<file path="src/rtl/spi_bootfetch.sv">
// spi_bootfetch
// Boot-image fetch sequencer in front of the microSDHC SPI core. After a start
// pulse it initialises the card, issues one CMD17 per sector and streams the
// 128 32-bit words of each sector into a target memory write port.
//
// Ports:
//   spi_clk_i        system clock (rising edge)
//   spi_rst_i        asynchronous active-low reset
//   boot_start_i     start pulse, honoured only in IDLE
//   spi_initdone_i   card initialisation complete (level)
//   spi_flagreg_i    [0] R1 valid, [1] data word valid, [2] core data error
//   spi_data_i       word from the core; [7:0] is R1 when flag[0] is set
//   spi_init_o       one-cycle card-init request
//   spi_enableoper_o one-cycle command launch
//   spi_cmd_o        48-bit command frame
//   spi_statusreg_o  operation code (8'h02 = single-block read)
//   mem_we_o/mem_addr_o/mem_data_o  target memory write port
//   boot_busy_o/boot_done_o/boot_err_o/err_code_o  status to boot controller
module spi_bootfetch #(
    parameter logic [31:0] START_SECTOR = 32'd0,
    parameter int unsigned NUM_SECTORS  = 16,
    parameter int unsigned MEM_AW       = 12,
    parameter int unsigned TIMEOUT      = 65535
) (
    input  logic              spi_clk_i,
    input  logic              spi_rst_i,
    input  logic              boot_start_i,
    input  logic              spi_initdone_i,
    input  logic [2:0]        spi_flagreg_i,
    input  logic [31:0]       spi_data_i,
    output logic              spi_init_o,
    output logic              spi_enableoper_o,
    output logic [47:0]       spi_cmd_o,
    output logic [7:0]        spi_statusreg_o,
    output logic              mem_we_o,
    output logic [MEM_AW-1:0] mem_addr_o,
    output logic [31:0]       mem_data_o,
    output logic              boot_busy_o,
    output logic              boot_done_o,
    output logic              boot_err_o,
    output logic [1:0]        err_code_o
);

    localparam int unsigned   TW       = $clog2(TIMEOUT + 1);
    localparam logic [TW-1:0] TMR_LAST = TW'(TIMEOUT - 1);
    localparam logic [15:0]   SEC_LAST = 16'(NUM_SECTORS);

    typedef enum logic [3:0] {
        S_IDLE, S_INIT, S_WAIT_INIT, S_CMD, S_WAIT_R1, S_DATA, S_NEXT, S_DONE, S_ERR
    } state_t;

    state_t            state_q, state_d;
    logic [15:0]       sec_q, sec_d;
    logic [6:0]        wcnt_q, wcnt_d;
    logic [MEM_AW-1:0] addr_q, addr_d;
    logic [TW-1:0]     tmr_q, tmr_d;
    logic [1:0]        code_q, code_d;
    logic              we_q, we_d;
    logic [31:0]       wdata_q, wdata_d;
    logic              init_q, init_d;
    logic              enop_q, enop_d;
    logic [47:0]       cmd_q, cmd_d;
    logic [7:0]        stat_q, stat_d;
    logic              waiting;

    always_ff @(posedge spi_clk_i or negedge spi_rst_i) begin
        if (!spi_rst_i) begin
            state_q <= S_IDLE;
            sec_q   <= '0;
            wcnt_q  <= '0;
            addr_q  <= '0;
            tmr_q   <= '0;
            code_q  <= '0;
            we_q    <= 1'b0;
            wdata_q <= '0;
            init_q  <= 1'b0;
            enop_q  <= 1'b0;
            cmd_q   <= '0;
            stat_q  <= '0;
        end else begin
            state_q <= state_d;
            sec_q   <= sec_d;
            wcnt_q  <= wcnt_d;
            addr_q  <= addr_d;
            tmr_q   <= tmr_d;
            code_q  <= code_d;
            we_q    <= we_d;
            wdata_q <= wdata_d;
            init_q  <= init_d;
            enop_q  <= enop_d;
            cmd_q   <= cmd_d;
            stat_q  <= stat_d;
        end
    end

    always_comb begin
        state_d = state_q;
        sec_d   = sec_q;
        wcnt_d  = wcnt_q;
        addr_d  = addr_q;
        tmr_d   = tmr_q;
        code_d  = code_q;
        we_d    = 1'b0;
        wdata_d = wdata_q;
        init_d  = 1'b0;
        enop_d  = 1'b0;
        cmd_d   = cmd_q;
        stat_d  = stat_q;
        waiting = (state_q == S_WAIT_INIT) || (state_q == S_WAIT_R1) || (state_q == S_DATA);

        // Address advances the cycle after the write is presented.
        if (we_q) addr_d = addr_q + 1'b1;
        if (waiting) tmr_d = tmr_q + 1'b1;

        case (state_q)
            S_IDLE: begin
                if (boot_start_i) begin
                    sec_d   = '0;
                    wcnt_d  = '0;
                    addr_d  = '0;
                    state_d = S_INIT;
                end
            end
            S_INIT: begin
                init_d  = 1'b1;
                state_d = S_WAIT_INIT;
            end
            S_WAIT_INIT: begin
                if (spi_initdone_i) begin
                    state_d = S_CMD;
                end else if (tmr_q == TMR_LAST) begin
                    state_d = S_ERR;
                    code_d  = 2'd2;
                end
            end
            S_CMD: begin
                enop_d  = 1'b1;
                state_d = S_WAIT_R1;
            end
            S_WAIT_R1: begin
                if (spi_flagreg_i[2]) begin
                    state_d = S_ERR;
                    code_d  = 2'd3;
                end else if (spi_flagreg_i[0]) begin
                    tmr_d = '0;
                    if (spi_data_i[7:0] == 8'h00) begin
                        state_d = S_DATA;
                    end else begin
                        state_d = S_ERR;
                        code_d  = 2'd1;
                    end
                end else if (tmr_q == TMR_LAST) begin
                    state_d = S_ERR;
                    code_d  = 2'd2;
                end
            end
            S_DATA: begin
                if (spi_flagreg_i[2]) begin
                    state_d = S_ERR;
                    code_d  = 2'd3;
                end else if (spi_flagreg_i[1]) begin
                    we_d    = 1'b1;
                    wdata_d = spi_data_i;
                    tmr_d   = '0;
                    wcnt_d  = wcnt_q + 7'd1;
                    if (wcnt_q == 7'd127) state_d = S_NEXT;
                end else if (spi_flagreg_i[0]) begin
                    tmr_d = '0;
                end else if (tmr_q == TMR_LAST) begin
                    state_d = S_ERR;
                    code_d  = 2'd2;
                end
            end
            S_NEXT: begin
                sec_d = sec_q + 16'd1;
                if (sec_d == SEC_LAST) state_d = S_DONE;
                else                   state_d = S_CMD;
            end
            default: ;
        endcase

        if (state_d != state_q) tmr_d = '0;

        // Frame is captured on entry to CMD using the already-advanced sector count.
        if (state_d == S_CMD && state_q != S_CMD) begin
            cmd_d  = {2'b01, 6'd17, START_SECTOR + {16'd0, sec_d}, 8'hFF};
            stat_d = 8'h02;
        end
    end

    assign spi_init_o       = init_q;
    assign spi_enableoper_o = enop_q;
    assign spi_cmd_o        = cmd_q;
    assign spi_statusreg_o  = stat_q;
    assign mem_we_o         = we_q;
    assign mem_addr_o       = addr_q;
    assign mem_data_o       = wdata_q;
    assign err_code_o       = code_q;
    assign boot_busy_o      = (state_q != S_IDLE) && (state_q != S_DONE) && (state_q != S_ERR);
    assign boot_done_o      = (state_q == S_DONE);
    assign boot_err_o       = (state_q == S_ERR);

endmodule

</file>
<file path="config.mk">
export PLATFORM = asap7
export DESIGN_NAME = spi_bootfetch
export DESIGN_NICKNAME = d
export VERILOG_FILES = /design/src/rtl/spi_bootfetch.sv
export SDC_FILE = /design/constraint.sdc
export NUM_CORES = 1
export LEC_CHECK = 0
export ABC_AREA = 1
export BUFFER_PORTS_ARGS = -buffer_cell BUFx3_ASAP7_75t_R
export CAP_MARGIN = 15
export CORE_MARGIN = 3
export CORE_UTILIZATION = 57
export CORNER = TC
export DETAILED_ROUTE_END_ITERATION = 16
export PLACE_DENSITY_LB_ADDON = 0.15
export SYNTH_ARGS = -nofsm -noshare
export SYNTH_HDL_FRONTEND = slang
export SYNTH_SLANG_ARGS = --single-unit
</file>
<file path="constraint.sdc">
# times in ps, capacitances in fF
create_clock -name spi_clk_i -period 490 [get_ports spi_clk_i]
set_clock_uncertainty 15 [all_clocks]
set_input_delay 98 -clock spi_clk_i [delete_from_list [all_inputs] [get_ports spi_clk_i]]
set_output_delay 98 -clock spi_clk_i [all_outputs]
set_load 10 [all_outputs]
</file>
==> results of run 1 <==
-- Yosys cell counts (all sizes together) (2+ instances only) --
| master | number |
|---|---|
| NOR2 | 80 |
| XOR2 | 13 |
| NOR3 | 5 |
| AOI21 | 16 |
| BUF | 72 |
| OAI22 | 5 |
| OA21 | 8 |
| AND3 | 51 |
| INV | 137 |
| OR4 | 2 |
| NAND3 | 27 |
| AND2 | 24 |
| AO22 | 2 |
| NAND2 | 69 |
| OR3 | 9 |
| OAI21 | 37 |
| AO32 | 6 |
| DFFASRHQN | 109 |
| AND4 | 2 |
| XNOR2 | 2 |
| AO21 | 50 |
-- worst max path at each step --
stage | startpoint | endpoint | slack, ps
2_1_floorplan | state_q[3] | spi_cmd_o[14] | 88
3_3_place_gp | state_q[0] | spi_cmd_o[20] | 35
3_5_place_dp | state_q[3] | spi_cmd_o[14] | 27
4_1_cts | state_q[3] | spi_cmd_o[15] | 30
5_1_grt | state_q[3] | spi_cmd_o[15] | 10
6_report | state_q[3] | spi_cmd_o[16] | 27
-- metal layers --
layer,vias to the layer above,global-route usage,wire length (um)
M1,2495,-,-
M2,3500,0.147,756
M3,385,0.140,1010
M4,85,0.0261,206
M5,2,0.0232,102
M6,0,0,0
M7,-,0,0
-- cell type report --
type | count | area, um^2
inverter | 137 | 6.18
tap | 94 | 2.74
sequential | 109 | 41.3
fill | 870 | 51.8
clock inverter | 1 | 0.0875
tie | 137 | 5.99
clock buffer | 15 | 2.03
timing repair buffer | 126 | 11.3
multi-input combinational | 411 | 43.7
-- registers in the layout, summed over array words and instances, names as in the netlist, 2 cells and up --
signal / cells
err_code_o: 2
wcnt_q: 7
sec_q: 16
mem_data_o: 32
mem_addr_o: 12
state_q: 4
tmr_q: 16
spi_cmd_o: 17
-- power breakdown --
group / switching [uW] / internal [uW] / leakage, uW
sequential: 24.0 / 216 / 0.0168
clock: 83.1 / 78.5 / 0.00275
combinational: 233 / 87.1 / 0.0665
-- critical path, cell delays in order (launching register included) --
cell and delay (ps):
DFFASRHQNx1 91, INVx3 24, NOR2x2 25, NAND2x2 42, INVx4 24, NOR2x2 17, AND2x4 23, INVx2 7
AOI21x1 12, NAND2x1 11, OAI21x1 86, OAI21x1 31, NAND2x2 19
-- metrics by stage --
step | cells | total power (uW) | utilization
after global routing | 1030 | 744 | 0.686
after floorplan | 866 | 514 | -
after CTS | 1030 | 726 | 0.686
final | 1030 | 722 | 0.686
after global placement | 1013 | 564 | 0.672
after detailed placement | 1014 | 568 | 0.673
-- cells by family (layout without fill, tap and decap cells) --
logic type             after synthesis  count (layout)  synth area share
other                                2             137          0.000897
flip-flops                         109             109             0.424
buffers and inverters              209             279             0.127
AND/OR/NAND/NOR                    270             270             0.287
XOR/XNOR                            15              15            0.0247
AO/OA/AOI/OAI                      126             126             0.137
==> out/results.ini, run 1 <==
[status]
status=finished clean

[routing]
remaining_drc_errors=0
vias_per_cell=6.28
routed-via-count=6467
ant_nets=0
drt-total-wl_mm=2.08
drt_iter0_drc=148
dr.pass1.iters=4
routedWlPerCell_um=2.02

[critical_path]
critPathMaxFanout=16
r2r_end=spi_cmd_o[16]
reg2reg_depth=12
cp-start-kind=flop
crit_arrival_ps=496
r2r_start=state_q[3]
path_class=reg2reg
rrSetupSlack_ps=27
critPathCaptureType=flop
cp.required_ps=523

[clock_tree]
cts_sinks=109
cts_setup_buffers=0
cts_root_buffer=BUFx4
cts_tree=done
cts.path.max_buffers=2
cts.repair.resized=0
cts-buffers-inserted=9
clock_latency_ps=68
cts.clk_slew.worst_paths_ps=30
htreeDepth=3
hold_buffers=0

[floorplanning]
die_h_um=19.1
die_area_um2=364
fp.coreArea_um2=165
die_width_um=19.1
ios=147
start_util=0.590
fp-row-count=47

[sta]
finalHoldViolCount=0
fin_crit_ps=463
period_share=0.945
setup_slack_ps=27.0
fin_hold_ws_ps=17.2
slew_viol_final=0
slew_headroom=0.346
fmax_ghz=2.16
finalSetupViolations=0
worst_pin_slew_ps=209
tns_ps=0
rsz0062_at_grt=no

[layout]
nets=970
final_cell_area_um2=113
syn_to_final_growth_pct=16.3
diodes=0
mostFrequentLayoutCells=INVx1, BUFx3, DFFASRHQNx1, TIEHIx1, NOR2x1
drive_gt1_frac=0.249
mostFrequentLayoutCell=INVx1

[placed_design]
post-dp-hpwl_mm=1.70
port_buffers=118
pre_cts_slack_ps=27.1
placed_cell_area_um2=111
gp_congestion=0.579

[global_route]
grt-ovfl-total=0
grt_pass1_wl_mm=3.25
grt_pass1_vias=6154
grt_usage=0.0691
grt_max_degree=81

[synth]
ys_top_cells_by_area=DFFASRHQNx1, INVx1, NOR2x1
synth_ff_type=DFFASRHQNx1
syn_area_um2=97.5
yosys.area.top_type=DFFASRHQNx1
ys_warn_count=1
ys_seq_area_frac=0.424
synth.distinct_cells=36
syn_area_per_cell_um2=0.133
synth_top_area_frac=0.424
async_flop_share=1.00
syn_inst=731
ys_ff_latch=109

[min_path]
hold_class=in2async

[power]
p_leak_uw=0.0860
p_per_area_mw_per_mm2=6370
ir_drop_uv=1880

[flow_run]
maxCapViolations=0

(Power assumes the default switching activity.)
==> run 2, diff against run 1 <==
--- a/config.mk
+++ b/config.mk
@@ -13,6 +13,7 @@
 export CORNER = TC
 export DETAILED_ROUTE_END_ITERATION = 16
 export PLACE_DENSITY_LB_ADDON = 0.15
+export RECOVER_POWER = 100
 export SYNTH_ARGS = -nofsm -noshare
 export SYNTH_HDL_FRONTEND = slang
 export SYNTH_SLANG_ARGS = --single-unit
==> out/results.ini, run 2 (same netlist as run 1, synthesis figures left out) <==
[status]
status=complete, but fails checks
violations=slew limit

[clock_tree]
cts_setup_buffers=0
cts-buffers-inserted=9
cts_tree=done
cts.path.max_buffers=2
cts_sinks=109
cts.clk_slew.worst_paths_ps=30
htreeDepth=3
clock_latency_ps=68
hold_buffers=0
cts_root_buffer=BUFx4
cts.repair.resized=0

[layout]
mostFrequentLayoutCell=INVx1
syn_to_final_growth_pct=14.8
nets=970
drive_gt1_frac=0.247
n_fill_cell=912
final_cell_area_um2=112
largest_reg_flops=32
fin_cells=1030
diodes=0
mostFrequentLayoutCells=INVx1, DFFASRHQNx1, TIEHIx1

[global_route]
grt-ovfl-total=0
grt_max_degree=81
grt_usage=0.0691
grt_pass1_wl_mm=3.25
grt_pass1_vias=6154

[floorplanning]
fp.coreArea_um2=165
ios=147
die_width_um=19.1
start_util=0.590
die_area_um2=364
die_h_um=19.1
fp-row-count=47

[routing]
routedWlPerCell_um=2.02
vias_per_cell=6.33
remaining_drc_errors=0
dr.pass1.iters=4
routed-via-count=6522
drt-m2-wl_um=753
wl_m4_um=204
drt-total-wl_mm=2.08
drt_iter0_drc=133
ant_nets=0
wl_m3_mm=1.01

[power]
seqPwrFrac=0.339
ir_drop_uv=1860
p_leak_uw=0.0814
p_int_uw=369
p_sw_uw=338
p_sw_frac=0.479
p_per_area_mw_per_mm2=6320
power_frac_comb=0.433
pwr-share-clk=0.228

[min_path]
hold_class=in2async

[sta]
finalHoldViolCount=0
setup_slack_ps=26.3
finalSetupViolations=0
worst_pin_slew_ps=355
tns_ps=0
period_share=0.946
rsz0062_at_grt=no
fin_crit_ps=464
fmax_ghz=2.16
slew_headroom=-0.108
slew_viol_final=81
fin_hold_ws_ps=29.2

[critical_path]
crit_arrival_ps=496
path_class=reg2reg
cp-startpoint=state_q[3]
rrSetupSlack_ps=26
reg2reg_depth=12
r2r_end=spi_cmd_o[16]
r2r_start=state_q[3]
critPathMaxFanout=16
cp-start-kind=flop
cp.required_ps=523
critPathCaptureType=flop

[flow_run]
maxCapViolations=0

[placed_design]
pre_cts_slack_ps=27.1
dp.cells=1014
placed_cell_area_um2=111
port_buffers=118
post-dp-hpwl_mm=1.70
gp_congestion=0.579

[run 2: cell types whose count changed in the layout (fill, tap and decap cells not counted)]
| cell | change |
|---|---|
| BUFx3 | -83 |
| BUFx6f | -2 |
| BUFx2 | +85 |
| INVx2 | -2 |
| INVx1 | +2 |
[run 2: worst max-delay path by stage]
stage                          to  slack, ps  depth (start not counted)
global placement    spi_cmd_o[20]         35                         12
global route        spi_cmd_o[15]          6                         11
finish              spi_cmd_o[16]         26                         12
floorplan           spi_cmd_o[14]         88                         14
detailed placement  spi_cmd_o[14]         27                         12
CTS                 spi_cmd_o[15]         30                         12
[run 2: through the flow]
stage / power (uW) / utilization
after floorplan: 514 / -
after CTS: 726 / 0.686
final: 707 / 0.678
after global placement: 564 / 0.672
after detailed placement: 568 / 0.673
after global routing: 730 / 0.678
[run 2: area by class of cell]
| cell class | count | area (um^2) | share of cell area |
|---|---|---|---|
| flip-flops and latches | 109 | 41.3 | 0.369 |
| clock inverters | 1 | 0.0875 | 0.000781 |
| repair buffers | 126 | 9.90 | 0.0884 |
| multi-input cells | 411 | 43.7 | 0.391 |
| clock buffers | 15 | 2.03 | 0.0181 |
| inverters | 137 | 6.15 | 0.0550 |
| well taps | 94 | 2.74 | 0.0245 |
| tie cells | 137 | 5.99 | 0.0535 |
[run 2: critical path, stage by stage (launching register included)]
cell and delay (ps):
DFFASRHQNx1 92, INVx3 24, NOR2x2 25, NAND2x2 42, INVx4 24, NOR2x2 17
AND2x4 23, INVx2 7, AOI21x1 12, NAND2x1 11, OAI21x1 86, OAI21x1 31
NAND2x2 19
[run 2: layer usage]
| layer | part of all wire | vias to the layer above | GRT usage |
|---|---|---|---|
| M5 | 0.050 | 0 | 0.0232 |
| M1 | - | 2495 | - |
| M7 | 0 | - | 0 |
| M6 | 0 | 0 | 0 |
| M4 | 0.098 | 85 | 0.0261 |
| M3 | 0.49 | 394 | 0.140 |
| M2 | 0.36 | 3548 | 0.147 |
[run 2: power by group through the flow]
| stage | logic [uW] | clock network, uW | registers, uW |
|---|---|---|---|
| final | 306 | 161 | 240 |
| after global routing | 318 | 170 | 242 |
| after CTS | 322 | 163 | 240 |
| after detailed placement | 322 | 0 | 246 |
| after global placement | 319 | 0 | 245 |
| after floorplan | 275 | 0 | 240 |
